==> config.mk <==
export PLATFORM = asap7
export DESIGN_NAME = alu_seq_ctrl
export DESIGN_NICKNAME = d
export VERILOG_FILES = /design/src/rtl/alu_seq_ctrl.sv
export SDC_FILE = /design/constraint.sdc
export NUM_CORES = 1
export LEC_CHECK = 0
export ABC_AREA = 1
export BUFFER_PORTS_ARGS = -buffer_cell BUFx2_ASAP7_75t_R
export CORE_UTILIZATION = 60
export CORNER = WC
export CTS_BUF_LIST = BUFx2_ASAP7_75t_R
export DETAILED_ROUTE_END_ITERATION = 6
export GPL_TIMING_DRIVEN = 0
export PLACE_DENSITY = 0.8
export SLEW_MARGIN = 0
export SYNTH_ARGS = -nofsm -noshare
export SYNTH_HDL_FRONTEND = slang
export SYNTH_SLANG_ARGS = --single-unit
export TNS_END_PERCENT = 10
==> constraint.sdc <==
# times in ps, capacitances in fF
create_clock -name clk -period 640 [get_ports clk]
set_input_delay 64 -clock clk [delete_from_list [all_inputs] [get_ports clk]]
set_output_delay 64 -clock clk [all_outputs]
set_load 1 [all_outputs]
==> src/rtl/alu_seq_ctrl.sv <==
// Issue-side sequencer for the 8-bit combinational ALU: owns a small operand
// register file, drives a/b/sel from registers and returns z over a response channel.
module alu_seq_ctrl #(
  parameter int WIDTH = 8,
  parameter int AW    = 2,
  parameter int CNTW  = 16
) (
  input  logic             clk,
  input  logic             rst_n,
  input  logic             cmd_valid,
  output logic             cmd_ready,
  input  logic [3:0]       cmd_op,
  input  logic [AW-1:0]    cmd_dst,
  input  logic [AW-1:0]    cmd_srca,
  input  logic [AW-1:0]    cmd_srcb,
  input  logic             ld_en,
  input  logic [AW-1:0]    ld_addr,
  input  logic [WIDTH-1:0] ld_data,
  output logic [WIDTH-1:0] alu_a,
  output logic [WIDTH-1:0] alu_b,
  output logic [3:0]       alu_sel,
  input  logic [WIDTH-1:0] alu_z,
  output logic             rsp_valid,
  input  logic             rsp_ready,
  output logic [WIDTH-1:0] rsp_data,
  output logic             rsp_zero,
  output logic             rsp_err,
  output logic [CNTW-1:0]  op_count
);

  localparam int NREG = 1 << AW;
  localparam logic [3:0] OP_UNDEF = 4'b1111;

  typedef enum logic [1:0] {
    S_IDLE,
    S_EXEC,
    S_RESP
  } state_t;

  state_t           r_state;
  logic [WIDTH-1:0] r_rf [NREG];
  logic [WIDTH-1:0] w_rf_next [NREG];
  logic [AW-1:0]    r_dst;
  logic [WIDTH-1:0] r_alu_a;
  logic [WIDTH-1:0] r_alu_b;
  logic [3:0]       r_alu_sel;
  logic [WIDTH-1:0] r_rsp_data;
  logic             r_rsp_zero;
  logic             r_rsp_err;
  logic [CNTW-1:0]  r_op_count;

  logic             w_accept;
  logic             w_wb_en;
  logic             w_rsp_fire;
  logic [WIDTH-1:0] w_result;

  assign cmd_ready  = rst_n && (r_state == S_IDLE);
  assign rsp_valid  = (r_state == S_RESP);
  assign w_accept   = cmd_valid && cmd_ready;
  assign w_rsp_fire = (r_state == S_RESP) && rsp_ready;

  // The undefined opcode produces no write-back and reports a zero result.
  assign w_wb_en  = (r_state == S_EXEC) && (r_alu_sel != OP_UNDEF);
  assign w_result = (r_alu_sel == OP_UNDEF) ? '0 : alu_z;

  assign alu_a    = r_alu_a;
  assign alu_b    = r_alu_b;
  assign alu_sel  = r_alu_sel;
  assign rsp_data = r_rsp_data;
  assign rsp_zero = r_rsp_zero;
  assign rsp_err  = r_rsp_err;
  assign op_count = r_op_count;

  // Direct loads take priority over a same-edge write-back to the same register.
  generate
    for (genvar gi = 0; gi < NREG; gi++) begin : g_rf
      logic w_ld_hit;
      logic w_wb_hit;
      assign w_ld_hit      = ld_en && (ld_addr == AW'(gi));
      assign w_wb_hit      = w_wb_en && (r_dst == AW'(gi));
      assign w_rf_next[gi] = w_ld_hit ? ld_data : (w_wb_hit ? alu_z : r_rf[gi]);
    end
  endgenerate

  always_ff @(posedge clk) begin
    for (int i = 0; i < NREG; i++) begin
      if (!rst_n) begin
        r_rf[i] <= '0;
      end else begin
        r_rf[i] <= w_rf_next[i];
      end
    end
  end

  always_ff @(posedge clk) begin
    if (!rst_n) begin
      r_state    <= S_IDLE;
      r_dst      <= '0;
      r_alu_a    <= '0;
      r_alu_b    <= '0;
      r_alu_sel  <= '0;
      r_rsp_data <= '0;
      r_rsp_zero <= 1'b0;
      r_rsp_err  <= 1'b0;
      r_op_count <= '0;
    end else begin
      case (r_state)
        S_IDLE: begin
          // Operands come from the file as it stood before this edge.
          if (w_accept) begin
            r_alu_a   <= r_rf[cmd_srca];
            r_alu_b   <= r_rf[cmd_srcb];
            r_alu_sel <= cmd_op;
            r_dst     <= cmd_dst;
            r_state   <= S_EXEC;
          end
        end
        S_EXEC: begin
          r_rsp_data <= w_result;
          r_rsp_zero <= (w_result == '0);
          r_rsp_err  <= (r_alu_sel == OP_UNDEF);
          r_state    <= S_RESP;
        end
        S_RESP: begin
          if (w_rsp_fire) begin
            r_op_count <= r_op_count + CNTW'(1);
            r_state    <= S_IDLE;
          end
        end
        default: r_state <= S_IDLE;
      endcase
    end
  end

endmodule

==> results of run 1 <==
-- final timing paths --
path,end,cells after the start,slack [ps],startpoint
setup / recovery,op_count[9],5,220,r_state[0]
hold / removal,rsp_data[7],3,10,alu_z[7]
setup reg to reg,op_count[9],5,220,r_state[0]
hold reg to reg,rsp_err,1,88,rsp_err
-- cells by family after synthesis --
kind of cell / after synthesis / share of synthesized area, %
AND/OR/NAND/NOR: 167 / 25.5
buffers and inverters: 157 / 13.4
AO/OA/AOI/OAI: 199 / 27.5
flip-flops: 82 / 33.6
-- metrics by stage --
step / setup slack [ps] / hold WS (ps)
floorplan: 265 / 81.1
global placement: 238 / 86.2
detailed placement: 236 / 86.7
global route: 207 / 0.591
CTS: 225 / 5.58
finish: 220 / 10.2
-- sequential cells by signal (all words and copies together), names as in the netlist, 2 cells and up --
register  cells
alu_b         8
alu_a         8
alu_sel       4
rsp_data      8
r_state       2
r_rf         32
r_dst         2
op_count     16
-- placed cells by master (no fill, tap or decap), drive strengths merged --
cell	synthesis	layout
BUF	51	139
AO21	121	121
INV	106	110
DFFHQN	82	82
NOR2	68	68
OAI21	40	40
NAND3	36	36
AND3	30	30
OA21	17	17
NAND2	15	15
AOI21	12	12
AND2	8	8
OA211	7	7
OR2	5	5
OR3	3	3
AOI211	2	2
NOR3	2	2
-- power groups by stage --
stage | registers, W | logic [W] | clock network, W
2_1_floorplan | 0.000136 | 0.0000438 | 0
3_3_place_gp | 0.000137 | 0.0000540 | 0
3_5_place_dp | 0.000137 | 0.0000545 | 0
4_1_cts | 0.000132 | 0.0000553 | 0.0000543
5_1_grt | 0.000132 | 0.0000580 | 0.0000582
6_report | 0.000132 | 0.0000552 | 0.0000535
-- cell type report --
class,instances,area share [%]
clock buffers,11,1.00
plain buffers,51,6.01
repair buffers,77,7.01
flip-flops and latches,82,29.9
inverters,106,5.84
multi-input cells,366,47.1
clock inverters,4,0.310
well taps,80,2.91
-- repair_timing --
item,in CTS,in global routing
resized for setup,0,0
setup endpoints to repair,0,0
hold endpoints to repair,7,0
setup buffers,0,0
hold buffers,7,0
-- routing by layer --
layer / up-vias / share of wire, % / global-route usage [%]
M7: - / 0 / 0
M6: 0 / 0 / 0
M5: 0 / 2.9 / 3.47
M4: 54 / 8.6 / 3.07
M3: 279 / 48 / 20.9
M2: 2718 / 40 / 24.7
M1: 2114 / - / -
-- worst register-to-register path: cells and delay by family, from the launching register on --
kind,cells,stage delay (ps)
simple gates,4,242
flops,1,127
compound gates,1,31
==> qor.csv, run 1 <==
metric,value,unit
status,finished clean,
Tcrit/Tclk final,65.6,%
Root Driver,BUFx2,
worst hold path class,in -> reg,
DRT Wirelength,1410,µm
worst stage delay on the critical path,127,ps
critical path's slowest cell,DFFHQNx1,
CP Cell Sequence,NAND3x1 -> NOR2x2 -> NAND3x1 -> AND2x2 -> OA21x2,
CTS Buffer Depth,2,
Die Area,166,µm²
most common cell in the netlist,AO21x1,
cell-internal power,0.000168,W
Rel. slew slack,60.1,%
clk slew on worst S/H paths,60,ps
FILL cells,656,
count of inserted antenna diode cells,0,
Sequential cell area,23.9,µm²
Final Setup Violations,0,
Finished Layout Cells,777,
Crit path arrival time,502,ps
num ports,81,
most instantiated cells after synthesis,"121 x AO21x1, 104 x INVx1, 82 x DFFHQNx1",
Seq cells post-synth,82,
final setup TNS,0,ps
max-cap violations,0,
die width,12.9,µm
unique cell type count in the Yosys netlist,29,
Detail Route Antenna Nets,0,
Pwr Density,3000,nW/µm²
Avg Inst Size Synth,0.117,µm²
share of cells above drive strength 1,26.8,%
"Net Count, Synth",638,
Final #Nets,726,
crit end category,flop,
sequential fraction of the synthesis area,33.6,%
Layout Skew,10.8,ps
Iter 0 DRT Violations,94,
RePlAce Congestion,0.564,
vias per cell,6.65,
part of the power in registers,54.8,%
remaining global-route overflow,0,
Final Max Slew Viols,0,
DP Area,78.5,µm²
crit path kind,reg -> reg,
Clock Latency Late Sink,102,ps
Sw Ratio,29.7,%
global-route wire length before repair,2270,µm
Multi-input gate area,37.7,µm²
Util after Layout,68.3,%
Core Box Area,117,µm²
Area growth syn-to-layout,12.7,%
drt wl/cell,1.81,µm
critical path data required time,722,ps
Detailed Place HPWL,1120,µm
"Non-Filler Cell Area, Final",80.1,µm²
Port Buffers,70,
die height,12.9,µm
routed via count,5165,
Pwr Total,0.000241,W
placed cell count,755,
FP Rows,40,
"most used cell, CP",NAND3x1,
CTS H-tree depth,3,
Netlist Area Pre-Place,71.1,µm²
Synth Flop Type,DFFHQNx1,
largest net degree at the start of global routing,13,
post-layout min period,420,ps
Synth area leader,DFFHQNx1,
Pre-antenna DRT Iters,3,
WP buf/inv,0,
synth top area cells,"DFFHQNx1 34%, AO21x1 15%, NOR2x1 8.1%",
"Hold Vio Cnt, Final",0,
drt drc,0,
Peak Freq,2.38,GHz
starting density of the core,60.6,%
Mapped Cells,605,
post-synth top area share,33.6,%
Top delay family on crit path,simple AND/OR/NAND/NOR gates,
WL M3,682,µm
routed wl M4,121,µm
clock share of power,22.2,%
asr flop ratio synth,0,%
crit-path max FO,8,
synth warn,1,
Routed M2 length,562,µm
VDD IR-drop max,0.00199,V
number of global-route vias before repair,4860,
total CTS buffers,9,
NetSw,0.0000714,W
RSZ-0062 raised after global routing,no,
static leakage,994,nW
Worst setup SP type,flop,
Worst Max-Slew Pin Slew,128,ps
CTS tree,built,
GRT Util Overall,10.7,%
TritonCTS Sinks,82,
combinational power share,23.0,%
(Power assumes the default switching activity.)
==> run 2, diff against run 1 <==
Settings changed: CORE_UTILIZATION 60 to 54, PLACE_DENSITY 0.8 to 0.76.
Clock period 640 ps to 350 ps, I/O delays scaled along.
==> run 2 against run 1 <==
The run now ends with negative setup slack unresolved. Critical path depth increased by 1. Power increased by 89%. Non-clock buffer count increased by 53. Critical path type unchanged. Largest cell class unchanged. Largest power group unchanged.
==> qor.csv, run 2 (synthesized netlist as in run 1, its figures left out) <==
metric,value,unit,change
status,"finished, violations left",,
violated checks,negative setup slack,,
Tcrit/Tclk final,107,%,+42 points
placed cell count,759,,+0.53%
RePlAce Congestion,0.569,,+0.90%
Area growth syn-to-layout,19.3,%,
post-layout min period,375,ps,-44.4 ps
global-route wire length before repair,2390,µm,+5.2%
R2R Path End,op_count[3],,
FP Rows,42,,+5.0%
Peak Freq,2.67,GHz,+12%
final worst slack,-25.2,ps,-246 ps
Worst setup SP type,flop,,
Largest Register,r_rf,,
max reg flops,32,,unchanged
routed wl M4,116,µm,-4.1%
CTS tree,built,,
Final Max Slew Viols,0,,unchanged
static leakage,1070,nW,+7.3%
Core Box Area,129,µm²,+10%
WP buf/inv,2,,+2
Multi-input gate area,38.1,µm²,+1.2%
drt drc,0,,unchanged
WHS Endpoint,r_dst[1],,
CTS H-tree depth,3,,unchanged
clk slew on worst S/H paths,60,ps,about the same
"Hold Vio Cnt, Final",0,,unchanged
vias per cell,6.43,,-3.3%
most frequent cells in the layout,"170 x BUFx2, 121 x AO21x1, 102 x INVx1",,
final setup TNS,-581,ps,-581 ps
Detailed Place HPWL,1140,µm,+1.9%
Rel. slew slack,60.8,%,+0.66 points
die width,13.5,µm,+4.6%
Iter 0 DRT Violations,128,,+36%
Worst Max-Slew Pin Slew,126,ps,-2.11 ps
crit end category,flop,,
hold path cells,4,,+1
num ports,81,,unchanged
total CTS buffers,9,,unchanged
critical path data required time,452,ps,-270 ps
VDD IR-drop max,0.00222,V,+11%
starting density of the core,55.0,%,-5.6 points
Pwr Density,5350,nW/µm²,+78%
CP Cell Sequence,NAND3x2 -> INVx1 -> NAND2x1 -> NOR2x1 -> OA211x2 -> BUFx2,,
Finished Layout Cells,835,,+7.5%
Util after Layout,65.7,%,-2.7 points
largest net degree at the start of global routing,13,,unchanged
remaining global-route overflow,0,,unchanged
HP Start,cmd_dst[1],,
Die Area,181,µm²,+9.3%
number of global-route vias before repair,5144,,+5.8%
Detail Route Antenna Nets,0,,unchanged
routed via count,5370,,+4.0%
critical path's slowest cell,DFFHQNx2,,
Crit path arrival time,477,ps,-25 ps
max-cap violations,0,,unchanged
Sequential cell area,23.9,µm²,about the same
RSZ-0062 raised after global routing,yes,,
share of cells above drive strength 1,33.2,%,+6.3 points
Pwr Total,0.000454,W,+89%
FF-to-FF path depth,6,,+1
Root Driver,BUFx2,,
FILL cells,691,,+5.3%
die height,13.5,µm,+4.6%
crit path kind,reg -> reg,,
RR Startpoint,r_state[0],,
WL M3,719,µm,+5.4%
Worst R2R Setup Slack,-25,ps,-246 ps
TritonCTS Sinks,82,,unchanged
crit-path max FO,4,,-4
worst hold path class,in -> reg,,
Final #Nets,779,,+7.3%
Top delay family on crit path,flip-flops,,
Port Buffers,70,,unchanged
count of inserted antenna diode cells,0,,unchanged
"commonest non-fill, non-tap cell in the layout",BUFx2,,
worst stage delay on the critical path,135,ps,+8 ps
drt wl/cell,1.80,µm,-0.73%
Pre-antenna DRT Iters,4,,+1
DRT Wirelength,1500,µm,+6.7%
CTS Buffer Depth,2,,unchanged
GRT Util Overall,10.4,%,-0.30 points
Clock Latency Late Sink,104,ps,+2 ps
Final Setup Violations,65,,+65
Layout Skew,11.2,ps,+0.451 ps
"worst slack, placed",-52.3,ps,-288 ps
Routed M2 length,614,µm,+9.3%
run 2: changes by cell type in the layout (fill, tap and decap cells not counted), sizes merged:
| cell | change |
|---|---|
| BUF | +55 |
| INV | -1 |
run 2: through the flow:
step / hold slack, ps / instance area (µm²)
2_1_floorplan: 52.1 / 71.1
3_3_place_gp: 78.1 / 78.6
3_5_place_dp: 77.7 / 78.6
4_1_cts: 0.500 / 83.7
5_1_grt: 1.90 / 84.8
6_report: 14.0 / 84.8
run 2: how the worst max path moves through the flow:
| stage | startpoint | depth (start not counted) | slack [ps] | end |
|---|---|---|---|---|
| detailed placement | r_state[1] | 6 | -52 | op_count[9] |
| global route | r_state[0] | 6 | -35 | op_count[3] |
| global placement | r_state[0] | 5 | -54 | op_count[9] |
| CTS | r_state[0] | 5 | -26 | op_count[9] |
| floorplan | r_state[1] | 6 | -24 | op_count[9] |
| finish | r_state[0] | 6 | -25 | op_count[3] |
run 2: per-layer routing:
metal	GRT usage, %	part of all wire, %	up-vias
M1	-	-	2219
M2	23.7	41	2819
M3	20.6	48	282
M4	2.85	7.7	50
M5	3.55	3.4	0
M6	0	0	0
M7	0	0	-
run 2: area by class of cell:
cell class | count | share of cell area (%)
Buffer | 49 | 5.35
Clock buffer | 13 | 1.12
Sequential cell | 82 | 28.2
Multi-Input combinational cell | 366 | 44.9
Inverter | 106 | 5.59
Tap cell | 84 | 2.89
Clock inverter | 3 | 0.223
Timing Repair Buffer | 132 | 11.7
run 2: power breakdown:
group | internal (W) | total [W] | switching (W)
Clock | 0.0000310 | 0.000103 | 0.0000722
Sequential | 0.000233 | 0.000241 | 0.00000812
Combinational | 0.0000545 | 0.000110 | 0.0000547
Total | 0.000318 | 0.000454 | 0.000135
run 2: what timing repair did:
item	4_1_cts	5_1_grt
gates resized for setup	17	11
hold buffers	37	8
setup endpoints to repair	76	73
pin swaps	10	21
hold endpoints to repair	40	12
setup buffers	14	3
run 2: worst reg2reg max path, delay by kind of cell, from the launching register on:
family	cells	stage delay, ps
buf+inv	2	66
compound gates	1	52
simple gates	3	121
flops	1	135
==> run 3, diff against run 2 <==
Settings changed: CORE_UTILIZATION 54 to 60, PLACE_DENSITY 0.76 to 0.8.
Clock period 350 ps to 450 ps, I/O delays scaled along.
==> run 3 against run 2 <==
The run now ends clean. Flip-flop and latch count is the same. Cell count shrank 5.1%. Utilization grew 3.6 points. Sequential power shrank 22%. Critical path depth shrank 1. Non-clock buffer count shrank 38. Sequential share of layout area grew 1.3 points. Final area shrank 4.3%. Die area shrank 8.5%. Register-to-register slack gained 52 ps.
==> qor.csv, run 3 (synthesized netlist as in run 1, its figures left out) <==
metric,value,unit,change
FILL cells,653,,-5.5%
Core Box Area,117,µm²,-9.3%
Sw Ratio,29.7,%,-0.050 points
global-route wire length before repair,2290,µm,-4.2%
Final Setup Violations,0,,-100%
Layout Skew,11.5,ps,+0.258 ps
final setup TNS,0,ps,+581 ps
Post-CTS Setup Bufs,0,,-14
share of cells above drive strength 1,28.4,%,-4.8 points
TritonCTS Sinks,82,,unchanged
Die Area,166,µm²,-8.5%
GRT Util Overall,10.8,%,+0.37 points
RSZ-0062 raised after global routing,no,,
placed cell count,755,,-0.53%
Clock Latency Late Sink,102,ps,-2 ps
Port Buffers,70,,unchanged
"commonest non-fill, non-tap cell in the layout",BUFx2,,
clk slew on worst S/H paths,60,ps,about the same
# resized after CTS,0,,-17
largest net degree at the start of global routing,13,,unchanged
crit path launch,r_state[0],,
RePlAce Congestion,0.564,,-0.90%
part of the power in registers,54.5,%,+1.5 points
Area growth syn-to-layout,14.2,%,
Largest Register,r_rf,,
clock share of power,22.2,%,-0.5 points
post-layout min period,423,ps,+48.0 ps
RR Startpoint,r_state[0],,
die height,12.9,µm,-4.4%
count of inserted antenna diode cells,0,,unchanged
Root Driver,BUFx2,,
routed via count,5184,,-3.5%
"Hold Vio Cnt, Final",0,,unchanged
Worst setup SP type,flop,,
VDD IR-drop max,0.00284,V,+28%
vias per cell,6.55,,+1.8%
final hold slack,10.0,ps,-3.98 ps
Tcrit/Tclk final,94.1,%,-13 points
Peak Freq,2.36,GHz,-11%
crit path kind,reg -> reg,,
combinational power share,23.3,%,-0.9 points
FP Rows,40,,-4.8%
CTS tree,built,,
Sequential cell area,23.9,µm²,about the same
num ports,81,,unchanged
number of global-route vias before repair,4900,,-4.7%
drt wl/cell,1.79,µm,-0.26%
HP Start,alu_z[3],,
Rel. slew slack,60.2,%,-0.62 points
max reg flops,32,,unchanged
Multi-input gate area,37.7,µm²,-1.2%
Final #Nets,741,,-4.9%
die width,12.9,µm,-4.4%
Pwr Density,4230,nW/µm²,-21%
Final Max Slew Viols,0,,unchanged
starting density of the core,60.6,%,+5.6 points
crit-path max FO,8,,+4
Crit path arrival time,505,ps,+29 ps
drt drc,0,,unchanged
cell-internal power,0.000240,W,-24%
Detailed Place HPWL,1120,µm,-1.8%
total CTS buffers,9,,unchanged
CTS Buffer Depth,2,,unchanged
crit end category,flop,,
NetSw,0.000102,W,-24%
Pwr Total,0.000343,W,-24%
Worst Max-Slew Pin Slew,128,ps,+2.00 ps
CTS H-tree depth,3,,unchanged
static leakage,1010,nW,-5.5%
worst hold path class,in -> reg,,
DRT Wirelength,1420,µm,-5.4%
Finished Layout Cells,792,,-5.1%
Pre-antenna DRT Iters,3,,-1
most frequent cells in the layout,"137 x BUFx2, 121 x AO21x1, 104 x INVx1",,
status,finished clean,,
max-cap violations,0,,unchanged
Iter 0 DRT Violations,89,,-30%
critical path data required time,532,ps,+80 ps
Detail Route Antenna Nets,0,,unchanged
remaining global-route overflow,0,,unchanged
## run 3: cell types whose count changed in the layout (fill, tap and decap cells not counted), moves of 2 or more
cell | before | now
BUFx2 | 170 | 137
NAND3x1 | 33 | 35
BUFx3 | 10 | 8
INVx1 | 102 | 104
NAND3x2 | 3 | 1
NAND2x1 | 12 | 14
BUFx12f | 1 | 3
NAND2x2 | 3 | 1
BUFx6f | 12 | 5
## run 3: area by class of cell
| cell class | count | share of cell area, % |
|---|---|---|
| clock buffers | 11 | 0.988 |
| repair buffers | 92 | 8.26 |
| clock inverters | 4 | 0.305 |
| inverters | 106 | 5.77 |
| multi-input cells | 366 | 46.4 |
| well taps | 80 | 2.87 |
| flip-flops and latches | 82 | 29.5 |
| plain buffers | 51 | 5.93 |
## run 3: repair_timing
item | 4_1_cts | 5_1_grt
hold endpoints to repair | 8 | 14
endpoints found under the setup margin | 0 | 0
hold buffers | 15 | 7
## run 3: stage by stage
step	cell area, µm²	setup WS (ps)	util (%)
detailed placement	78.5	45.6	67.0
floorplan	71.1	75.1	-
global route	81.2	16.8	69.2
global placement	78.5	48.1	67.0
finish	81.2	26.8	69.2
CTS	80.7	34.9	68.8
## run 3: path summary, 6_finish.rpt
path,endpoint,slack [ps],cells after the start
min,r_rf[0][3],10,4
min reg2reg,rsp_err,88,1
max reg2reg,op_count[9],27,5
max,op_count[9],27,5
## run 3: critical path, stage by stage (launching register included)
cell	delay [ps]
DFFHQNx1	128
NAND3x1	79
NOR2x2	66
NAND3x1	53
AND2x2	41
OA21x2	31
## run 3: power groups by stage
stage,logic [W],registers (W),clock network (W)
after floorplan,0.0000621,0.000193,0
after global placement,0.0000765,0.000194,0
after detailed placement,0.0000773,0.000195,0
after CTS,0.0000792,0.000187,0.0000772
after global routing,0.0000840,0.000188,0.0000827
final,0.0000800,0.000187,0.0000761
## run 3: layer usage
metal / global-route usage, % / part of all wire, % / vias up / wire, µm
M1: - / - / 2144 / -
M2: 24.7 / 40 / 2719 / 563
M3: 21.2 / 49 / 274 / 696
M4: 3.09 / 8.6 / 47 / 122
M5: 3.47 / 2.7 / 0 / 39
M6: 0 / 0 / 0 / 0
M7: 0 / 0 / - / 0
